<file path="config.mk">
export PLATFORM = asap7
export DESIGN_NAME = snn_load_ctrl_flat
export DESIGN_NICKNAME = d
export VERILOG_FILES = /design/src/rtl/snn_load_if.sv /design/src/rtl/snn_load_ctrl.sv /design/src/flat_wrapper.sv
export SDC_FILE = /design/constraint.sdc
export NUM_CORES = 1
export LEC_CHECK = 0
export ABC_AREA = 1
export ABC_CLOCK_PERIOD_IN_PS = 250
export BUFFER_PORTS_ARGS = -buffer_cell BUFx4_ASAP7_75t_R
export CAP_MARGIN = 20
export CORE_ASPECT_RATIO = 0.7
export CORE_MARGIN = 1
export CORE_UTILIZATION = 30
export CORNER = TC
export DETAILED_ROUTE_END_ITERATION = 8
export GPL_TIMING_DRIVEN = 0
export PLACE_DENSITY = 0.5
export SLEW_MARGIN = 20
export SYNTH_ARGS = -nofsm -noshare
export SYNTH_HDL_FRONTEND = slang
export SYNTH_SLANG_ARGS = --single-unit
</file>
<file path="constraint.sdc">
# times in ps, capacitances in fF
create_clock -name clk -period 250 [get_ports clk]
set_input_delay 37.5 -clock clk [delete_from_list [all_inputs] [get_ports clk]]
set_output_delay 37.5 -clock clk [all_outputs]
set_load 2 [all_outputs]
</file>
<file path="src/rtl/snn_load_if.sv">
// -----------------------------------------------------------------------------
// snn_load_if
// Signal bundle between the SNN load/classify sequencer and its neighbours
// (UART RX/TX, 1-bit input-image RAM, SNN core).
//
// master : the sequencer (snn_load_ctrl)
//    in  : rx_rdy, rx_data, snn_done, snn_digit, tx_rdy
//    out : ram_we, ram_addr, ram_wdata, snn_start, tx_start, tx_data, busy, ovr
// slave  : the surrounding blocks; same signals with the opposite directions
// -----------------------------------------------------------------------------
interface snn_load_if #(
   parameter int ADDR_W = 10
) ();
   // UART receive side
   logic              rx_rdy;
   logic [7:0]        rx_data;
   // input-image RAM write port
   logic              ram_we;
   logic [ADDR_W-1:0] ram_addr;
   logic              ram_wdata;
   // SNN core
   logic              snn_start;
   logic              snn_done;
   logic [3:0]        snn_digit;
   // UART transmit side
   logic              tx_rdy;
   logic              tx_start;
   logic [7:0]        tx_data;
   // status
   logic              busy;
   logic              ovr;

   modport master (
      input  rx_rdy, rx_data, snn_done, snn_digit, tx_rdy,
      output ram_we, ram_addr, ram_wdata, snn_start, tx_start, tx_data, busy, ovr
   );

   modport slave (
      output rx_rdy, rx_data, snn_done, snn_digit, tx_rdy,
      input  ram_we, ram_addr, ram_wdata, snn_start, tx_start, tx_data, busy, ovr
   );
endinterface

</file>
<file path="src/rtl/snn_load_ctrl.sv">
// -----------------------------------------------------------------------------
// snn_load_ctrl
// Top-level sequencer of the SNN digit classifier. Unpacks received bytes
// LSB-first into the 1-bit input-image RAM (one pixel per cycle), starts the
// SNN core once the image is complete, and hands the ASCII result digit to the
// UART transmitter.
//
// Ports:
//    clk  in  system clock, everything on posedge
//    rst  in  synchronous, active-high reset
//    bus  snn_load_if.master : RX byte in, RAM write port, SNN start/done,
//         TX byte out, busy / sticky overrun status
// -----------------------------------------------------------------------------
module snn_load_ctrl #(
   parameter int NUM_PIXELS = 784,  // multiple of 8
   parameter int ADDR_W     = 10    // 2**ADDR_W >= NUM_PIXELS
) (
   input  logic       clk,
   input  logic       rst,
   snn_load_if.master bus
);

   typedef enum logic [2:0] {
      S_LOAD,
      S_UNPACK,
      S_START,
      S_COMPUTE,
      S_TX
   } state_e;

   localparam logic [ADDR_W-1:0] LAST_PIX = ADDR_W'(NUM_PIXELS - 1);

   state_e            state_q,   state_d;
   logic [7:0]        shift_q,   shift_d;
   logic [2:0]        bit_cnt_q, bit_cnt_d;
   logic [ADDR_W-1:0] pix_cnt_q, pix_cnt_d;
   logic [7:0]        tx_data_q, tx_data_d;
   logic              ovr_q,     ovr_d;

   // NOTE: sequential state is updated with non-blocking assignments only, so
   // every register samples the pre-edge value of every other register.
   always_ff @(posedge clk) begin
      if (rst) begin
         state_q   <= S_LOAD;
         shift_q   <= '0;
         bit_cnt_q <= '0;
         pix_cnt_q <= '0;
         tx_data_q <= '0;
         ovr_q     <= 1'b0;
      end else begin
         state_q   <= state_d;
         shift_q   <= shift_d;
         bit_cnt_q <= bit_cnt_d;
         pix_cnt_q <= pix_cnt_d;
         tx_data_q <= tx_data_d;
         ovr_q     <= ovr_d;
      end
   end

   // NOTE: every signal written here gets a default first; a path that leaves
   // one unassigned would infer a latch.
   always_comb begin
      state_d   = state_q;
      shift_d   = shift_q;
      bit_cnt_d = bit_cnt_q;
      pix_cnt_d = pix_cnt_q;
      tx_data_d = tx_data_q;
      // A byte that arrives outside LOAD is dropped and flagged until reset.
      ovr_d     = ovr_q | (bus.rx_rdy && (state_q != S_LOAD));

      bus.ram_we    = 1'b0;
      bus.ram_addr  = '0;
      bus.ram_wdata = 1'b0;
      bus.snn_start = 1'b0;
      bus.tx_start  = 1'b0;

      unique case (state_q)
         S_LOAD: begin
            if (bus.rx_rdy) begin
               shift_d   = bus.rx_data;
               bit_cnt_d = '0;
               state_d   = S_UNPACK;
            end
         end

         S_UNPACK: begin
            bus.ram_we    = 1'b1;
            bus.ram_addr  = pix_cnt_q;
            bus.ram_wdata = shift_q[0];
            shift_d       = {1'b0, shift_q[7:1]};
            bit_cnt_d     = bit_cnt_q + 3'd1;
            // Hold on the last pixel instead of stepping past the image.
            if (pix_cnt_q != LAST_PIX) begin
               pix_cnt_d = pix_cnt_q + ADDR_W'(1);
            end
            if (bit_cnt_q == 3'd7) begin
               state_d = (pix_cnt_q == LAST_PIX) ? S_START : S_LOAD;
            end
         end

         S_START: begin
            bus.snn_start = 1'b1;
            state_d       = S_COMPUTE;
         end

         S_COMPUTE: begin
            if (bus.snn_done) begin
               tx_data_d = (bus.snn_digit <= 4'd9) ? (8'h30 + {4'h0, bus.snn_digit})
                                                   : 8'h3F;
               state_d   = S_TX;
            end
         end

         S_TX: begin
            if (bus.tx_rdy) begin
               bus.tx_start = 1'b1;
               pix_cnt_d    = '0;
               state_d      = S_LOAD;
            end
         end

         default: state_d = S_LOAD;
      endcase
   end

   assign bus.tx_data = tx_data_q;
   assign bus.busy    = (state_q != S_LOAD);
   assign bus.ovr     = ovr_q;

endmodule

</file>
<file path="src/flat_wrapper.sv">
// flat-port wrapper written by rule: the top's interface ports become plain ports
module snn_load_ctrl_flat 
#(
   parameter int NUM_PIXELS = 784,                  
   parameter int ADDR_W     = 10                              
)
  (clk, rst, bus_rx_rdy, bus_rx_data, bus_snn_done, bus_snn_digit, bus_tx_rdy, bus_ram_we, bus_ram_addr, bus_ram_wdata, bus_snn_start, bus_tx_start, bus_tx_data, bus_busy, bus_ovr);
  snn_load_if #(.ADDR_W(ADDR_W)) bus_i ();
  input  logic clk;
  input  logic rst;
  input wire logic [$bits(bus_i.rx_rdy)-1:0] bus_rx_rdy;
  input wire logic [$bits(bus_i.rx_data)-1:0] bus_rx_data;
  input wire logic [$bits(bus_i.snn_done)-1:0] bus_snn_done;
  input wire logic [$bits(bus_i.snn_digit)-1:0] bus_snn_digit;
  input wire logic [$bits(bus_i.tx_rdy)-1:0] bus_tx_rdy;
  output wire logic [$bits(bus_i.ram_we)-1:0] bus_ram_we;
  output wire logic [$bits(bus_i.ram_addr)-1:0] bus_ram_addr;
  output wire logic [$bits(bus_i.ram_wdata)-1:0] bus_ram_wdata;
  output wire logic [$bits(bus_i.snn_start)-1:0] bus_snn_start;
  output wire logic [$bits(bus_i.tx_start)-1:0] bus_tx_start;
  output wire logic [$bits(bus_i.tx_data)-1:0] bus_tx_data;
  output wire logic [$bits(bus_i.busy)-1:0] bus_busy;
  output wire logic [$bits(bus_i.ovr)-1:0] bus_ovr;
  assign bus_i.rx_rdy = bus_rx_rdy;
  assign bus_i.rx_data = bus_rx_data;
  assign bus_i.snn_done = bus_snn_done;
  assign bus_i.snn_digit = bus_snn_digit;
  assign bus_i.tx_rdy = bus_tx_rdy;
  assign bus_ram_we = bus_i.ram_we;
  assign bus_ram_addr = bus_i.ram_addr;
  assign bus_ram_wdata = bus_i.ram_wdata;
  assign bus_snn_start = bus_i.snn_start;
  assign bus_tx_start = bus_i.tx_start;
  assign bus_tx_data = bus_i.tx_data;
  assign bus_busy = bus_i.busy;
  assign bus_ovr = bus_i.ovr;
  snn_load_ctrl #(.NUM_PIXELS(NUM_PIXELS), .ADDR_W(ADDR_W)) u_core (.clk(clk), .rst(rst), .bus(bus_i));
endmodule
</file>
==> flow_metrics.tcl, run 1 <==
set metrics [dict create \
    dieArea_um2 130.2 \
    cap_viol_max_count 0 \
    pin_count_of_the_biggest_net_entering_global_routing 20 \
    detailed_placer_s_ending_hpwl_um 401.2 \
    clock.fmax_mhz 3760 \
    timing.final.crit_share_pct 106.4 \
    share_comb_of_total_power_pct 44.2 \
    required_ps 213 \
    post_synthesis_instance_area_um2 26.42 \
    drt_drc_violations_left 0 \
    cts_tree "done" \
    synth.distinct_cells 24 \
    report.final.slew_viol_count 0 \
    finalHoldViolations 0 \
    cts_root_buf "BUFx4_ASAP7_75t_R" \
    worst_slack_ps -15.99 \
    timing.setup.critical_path_class "reg -> out" \
    synthesis.instances 225 \
    setup_repair_after_global_routing_missed_its_margin "true" \
    power_switching_share_pct 34.26 \
    critical_path_arrival_ps 228 \
    placed_cell_area_um2 31.97 \
    leakagePower_nw 39.98 \
    layout_common_cells "NAND2x1_ASAP7_75t_R (30), DFFHQNx1_ASAP7_75t_R (30), INVx1_ASAP7_75t_R (28), BUFx4_ASAP7_75t_R (28), NOR2x1_ASAP7_75t_R (22)" \
    irDropWorstVdd_v 0.005960 \
    global_route.usage.total_pct 5.476 \
    coreArea_um2 84.51 \
    hold-worst-slack_ps 16.00 \
    drtAntennaViolNets 0 \
    critical_path_peak_fanout 5 \
    crit_path_start_kind "register" \
    switchingPower_uw 181.9 \
    synthDominantAreaCellType "DFFHQNx1_ASAP7_75t_R" \
    layout.cells.non_filler 354 \
    timing_worst_slew_pin_value_ps 60.00 \
    r2r.worst_path.cells 9 \
    final_layout_size_suffix_gt1_share_pct 46.98 \
    fin_area_um2 37.27 \
    timing.final.setup_violations 16 \
    total_number_of_placement_rows 28 \
    drt_first_iter_violations 35 \
    synth.yosys.seq_area_share_pct 33.11 \
    dp.cells 320 \
    holdCritPathClass "in -> reg" \
    power.internal_uw 349.1 \
    drt-wirelength-per-cell_um 1.556 \
    clock_sink_count 30 \
    design.final.nets 314 \
    dpl_worst_slack_ps -44.19 \
    grt.overflow.total 0 \
    floorplan.initialDensity_pct 31.26 \
    synth-warning-count 1 \
    numCtsBuffers 5 \
    period_minus_slack_ps 266.0 \
    p_clk_share_pct 20.6 \
    synthTopCellsByArea "DFFHQNx1_ASAP7_75t_R (33%), NAND2x1_ASAP7_75t_R (11%), NOR2x1_ASAP7_75t_R (8.6%)" \
    worstHoldPathCells 3 \
    run_status "finished, violations left" \
    failed_checks "negative setup slack" \
    routabilityCongestion 0.5188 \
    synthDominantCellAreaShare_pct 33.11 \
    grt_first_pass_wirelength_um 909 \
    total_power_uw 531.1 \
    yosys_register_bits 30 \
    layout_skew_ps 2.672 \
    routed_wirelength_um 551 \
    insertion_delay_ps 54 \
    ioPinCount 41 \
    crit_path_end_kind "output pin" \
    n_fill_cell 448 \
    num_antenna_cells 0 \
    route.vias.total 2016 \
    per_instance_average_area_after_synthesis_um2 0.1174 \
    die_h_um 9.851 \
    slew-limit-headroom_pct 81.25 \
    first_global_vias 1934 \
    horizontal_die_dimension_um 13.22 \
    holdBufCountCts 0 \
    power.density_cell_area_nw_per_um2 14250 \
    dr.pass1.iters 2 \
    io_buffer_count 38 \
    area_growth_pct 41.06 \
    cts.reportedPaths.clkPinSlew_ps 20 \
    power.share.sequential_pct 35.2 \
    clock_tree.buffer_depth 2 \
    cts_htree_levels 2 \
    avgViaCountPerCell 5.695 \
]
[per-stage QoR]
step           util, %  setup TNS (ps)
4_1_cts          42.79          -192.9
3_3_place_gp     37.84          -679.8
3_5_place_dp     37.84          -646.5
6_report         44.10          -160.9
2_1_floorplan        -          -78.94
5_1_grt          44.10          -322.9
[timing repair]
action	CTS	global route
setup buffers	20	6
pin swaps	11	13
resized for setup	45	17
setup endpoints to repair	34	33
gates cloned	1	0
[flip-flops by register name, summed over array words and instances, names as in the netlist]
register            count
u_core.bit_cnt_q        3
u_core.bus.ovr          1
u_core.bus.tx_data      5
u_core.pix_cnt_q       10
u_core.shift_q          8
u_core.state_q          3
[metal layers]
layer | GRT usage [%] | wire length [µm] | vias to the layer above
M3 | 8.840 | 216 | 73
M1 | - | - | 853
M6 | 0 | 0 | 0
M2 | 14.39 | 289 | 1063
M5 | 1.705 | 19 | 0
M7 | 0 | 0 | -
M4 | 2.027 | 26 | 27
[synth_stat cells]
cell / number
OA211x2_ASAP7_75t_R: 9
OR2x2_ASAP7_75t_R: 2
AOI21x1_ASAP7_75t_R: 12
BUFx4f_ASAP7_75t_R: 1
INVx3_ASAP7_75t_R: 1
AND3x1_ASAP7_75t_R: 3
OA21x2_ASAP7_75t_R: 12
INVx1_ASAP7_75t_R: 30
NOR2x2_ASAP7_75t_R: 5
BUFx2_ASAP7_75t_R: 9
NOR3x2_ASAP7_75t_R: 1
XOR2x2_ASAP7_75t_R: 2
OAI21x1_ASAP7_75t_R: 7
AO21x1_ASAP7_75t_R: 18
DFFHQNx1_ASAP7_75t_R: 30
AND2x2_ASAP7_75t_R: 13
NAND2x1_ASAP7_75t_R: 33
NOR2x1_ASAP7_75t_R: 26
NAND3x1_ASAP7_75t_R: 1
AOI211x1_ASAP7_75t_R: 3
NAND2x2_ASAP7_75t_R: 2
TIELOx1_ASAP7_75t_R: 1
INVx4_ASAP7_75t_R: 1
OR3x1_ASAP7_75t_R: 3
[worst max-delay path, stage by stage, from the launching register on]
cell	delay [ps]
DFFHQNx1_ASAP7_75t_R	62
NAND2x2_ASAP7_75t_R	23
NOR2x2_ASAP7_75t_R	23
BUFx6f_ASAP7_75t_R	26
AND2x2_ASAP7_75t_R	21
BUFx4f_ASAP7_75t_R	18
[path summary, 6_finish.rpt]
| check | start | to | slack [ps] |
|---|---|---|---|
| worst min register to register | u_core.bus.tx_data[2]$_SDFFE_PP0P_ | u_core.bus.tx_data[2]$_SDFFE_PP0P_ | 53 |
| worst max register to register | u_core.state_q[2]$_SDFFE_PP0P_ | u_core.pix_cnt_q[3]$_SDFFE_PP0P_ | -5 |
| worst min-delay path | rst | u_core.pix_cnt_q[0]$_SDFFE_PP0P_ | 16 |
| worst max-delay path | u_core.state_q[2]$_SDFFE_PP0P_ | bus_ram_addr[4] | -16 |
[cells by family (layout without fill, tap and decap cells)]
group / after synthesis / count (layout) / share of synthesized area [%]
AND/OR/NAND/NOR: 89 / 89 / 32.06
flip-flops: 30 / 30 / 33.11
XOR/XNOR: 2 / 2 / 1.214
buffers and inverters: 42 / 114 / 8.499
AO/OA/AOI/OAI: 61 / 61 / 24.94
other: 1 / 2 / 0.1656
[layout make-up]
class                      count  area (µm²)  area share (%)
timing repair buffer          65       7.188           19.29
buffer                         9       1.035           2.778
multi-input combinational    152       16.15           43.35
tie                            2     0.08748          0.2347
tap                           56       1.633           4.382
sequential                    30       8.748           23.47
clock buffer                   8      0.8602           2.308
inverter                      32       1.560           4.186
[power groups by stage]
stage / clock network (mW) / logic, mW / registers [mW]
after floorplan: 0 / 0.135 / 0.193
after global placement: 0 / 0.172 / 0.194
after detailed placement: 0 / 0.172 / 0.194
after CTS: 0.112 / 0.220 / 0.187
after global routing: 0.115 / 0.247 / 0.188
final: 0.109 / 0.235 / 0.187
No activity file was read; power rests on OpenSTA's default activity.
==> inputs of run 2 (changes only) <==
- CORE_ASPECT_RATIO: 0.7 -> 1.25
==> run 2 against run 1 <==
Effect of this change:
- routed wire length up 2.7%
- sequential cell count unchanged
- the run still ends with negative setup slack unresolved
- clock power down 8%
- sequential power about the same
- via count down 2.6%
==> flow_metrics.tcl, run 2 (same netlist as run 1, synthesis figures left out) <==
set metrics [dict create \
    run_status "finished, violations left" \
    failed_checks "negative setup slack" \
    registers.top_by_ff_count "u_core.pix_cnt_q" \
    routed_wirelength_um 566 \
    hold-worst-slack_ps 17.23 \
    ioPinCount 41 \
    setup_total_negative_slack_ps -368.5 \
    clock.fmax_mhz 3654 \
    cts_root_buf "BUFx2_ASAP7_75t_R" \
    grt_first_pass_wirelength_um 908 \
    die_h_um 12.49 \
    insertion_delay_ps 51 \
    floorplan.initialDensity_pct 30.96 \
    avgViaCountPerCell 5.251 \
    timing_worst_slew_pin_value_ps 58.78 \
    global_route.usage.total_pct 5.536 \
    pin_count_of_the_biggest_net_entering_global_routing 20 \
    hold_start "rst" \
    cts.reportedPaths.clkPinSlew_ps 31 \
    timing.final.setup_violations 24 \
    slew-limit-headroom_pct 81.63 \
    timing.setup.critical_path_class "reg -> out" \
    report.final.slew_viol_count 0 \
    coreArea_um2 85.32 \
    critical_path_arrival_ps 236 \
    horizontal_die_dimension_um 10.39 \
    detailed_placer_s_ending_hpwl_um 400.7 \
    area_occupied_by_multi_input_gates_um2 16.39 \
    worst_slack_ps -23.67 \
    layout_common_cells "NAND2x1_ASAP7_75t_R (30), DFFHQNx1_ASAP7_75t_R (30), INVx1_ASAP7_75t_R (28)" \
    period_minus_slack_ps 273.7 \
    fin_area_um2 38.05 \
    io_buffer_count 38 \
    cts_tree "done" \
    area_growth_pct 44.04 \
    layout_skew_ps 3.680 \
    routabilityCongestion 0.5174 \
    grt.overflow.total 0 \
    reg2reg_slack_ps -24 \
    cts_htree_levels 2 \
    num_antenna_cells 0 \
    placed_cell_area_um2 32.56 \
    holdCritPathClass "in -> reg" \
    r2r_end "u_core.pix_cnt_q[3]$_SDFFE_PP0P_" \
    drt-wirelength-per-cell_um 1.513 \
    finalHoldViolations 0 \
    timing.final.crit_share_pct 109.5 \
    drt_drc_violations_left 0 \
    largest_register_ffs 10 \
    clock_tree.buffer_depth 2 \
    first_global_vias 1956 \
    route.vias.total 1964 \
    drtAntennaViolNets 0 \
    worstHoldPathCells 3 \
    worst_hold_path.endpoint "u_core.pix_cnt_q[7]$_SDFFE_PP0P_" \
    required_ps 213 \
    final_layout_size_suffix_gt1_share_pct 46.98 \
    leakagePower_nw 40.38 \
    cap_viol_max_count 0 \
    seq_area_um2 8.748 \
    n_fill_cell 455 \
    clock_sink_count 30 \
    drt_first_iter_violations 17 \
    numCtsBuffers 5 \
    critical_path_peak_fanout 8 \
    dieArea_um2 129.8 \
    crit_path_start_kind "register" \
    power.density_cell_area_nw_per_um2 13830 \
    irDropWorstVdd_v 0.004422 \
    design.final.nets 314 \
    setup_repair_after_global_routing_missed_its_margin "true" \
    total_number_of_placement_rows 38 \
    dr.pass1.iters 2 \
    crit_path_end_kind "output pin" \
    rr_startpoint "u_core.state_q[0]$_SDFFE_PP0P_" \
    r2r.worst_path.cells 10 \
]
run 2: cell count changes in the layout (fill, tap and decap cells not counted), moves of 2 or more:
| cell | delta |
|---|---|
| BUFx6f_ASAP7_75t_R | +2 |
| BUFx4_ASAP7_75t_R | -5 |
| AND2x4_ASAP7_75t_R | +3 |
| BUFx2_ASAP7_75t_R | +6 |
| AND2x2_ASAP7_75t_R | -3 |
| BUFx4f_ASAP7_75t_R | -4 |
run 2: layout make-up:
type,instances,area share (%)
multi-input cells,152,43.07
flip-flops and latches,30,22.99
repair buffers,65,19.04
well taps,76,5.824
inverters,32,4.138
plain buffers,9,2.720
clock buffers,8,1.992
tie cells,2,0.2299
run 2: per-stage QoR:
step	setup WS (ps)	total power, mW	util (%)	instances
after floorplan	-14.42	0.3277	-	226
after global placement	-44.90	0.3662	38.16	340
after detailed placement	-44.05	0.3665	38.16	340
after CTS	-24.95	0.5141	43.10	365
after global routing	-36.26	0.5457	44.60	374
final	-23.67	0.5263	44.60	374
run 2: how the worst max path moves through the flow:
stage	from	end	slack, ps	cells after the start
floorplan	u_core.state_q[1]$_SDFFE_PP0P_	u_core.pix_cnt_q[5]$_SDFFE_PP0P_	-14	8
global placement	u_core.state_q[1]$_SDFFE_PP0P_	u_core.pix_cnt_q[5]$_SDFFE_PP0P_	-45	8
detailed placement	u_core.state_q[1]$_SDFFE_PP0P_	u_core.pix_cnt_q[5]$_SDFFE_PP0P_	-44	8
CTS	u_core.state_q[2]$_SDFFE_PP0P_	bus_ram_addr[7]	-25	6
global route	u_core.state_q[2]$_SDFFE_PP0P_	bus_ram_addr[7]	-36	6
finish	u_core.state_q[2]$_SDFFE_PP0P_	bus_ram_addr[7]	-24	6
run 2: worst max-delay path, stage by stage (launching register included):
cell,delay (ps)
DFFHQNx1_ASAP7_75t_R,67
NAND2x2_ASAP7_75t_R,24
NOR2x2_ASAP7_75t_R,23
INVx4_ASAP7_75t_R,15
BUFx12f_ASAP7_75t_R,22
NOR2x2_ASAP7_75t_R,10
BUFx6f_ASAP7_75t_R,21
run 2: where the power goes:
part | switching (mW) | internal [mW]
combinational | 0.118 | 0.122
sequential | 0.0145 | 0.172
clock | 0.0517 | 0.0482
total | 0.184 | 0.342
run 2: metal layers:
metal	wire length [µm]	global-route usage, %	share of wire, %
M2	238	11.74	42
M4	30	1.822	5.3
M3	279	11.56	49
M5	17	1.670	3.0
M7	0	0	0
M6	0	0	0
run 2: what timing repair did:
item	in CTS	in global routing
pin swaps	17	13
gates resized for setup	55	15
setup buffers	19	9
cloned	1	0
hold buffers	0	0
endpoints found under the setup margin	36	36
hold endpoints to repair	0	0
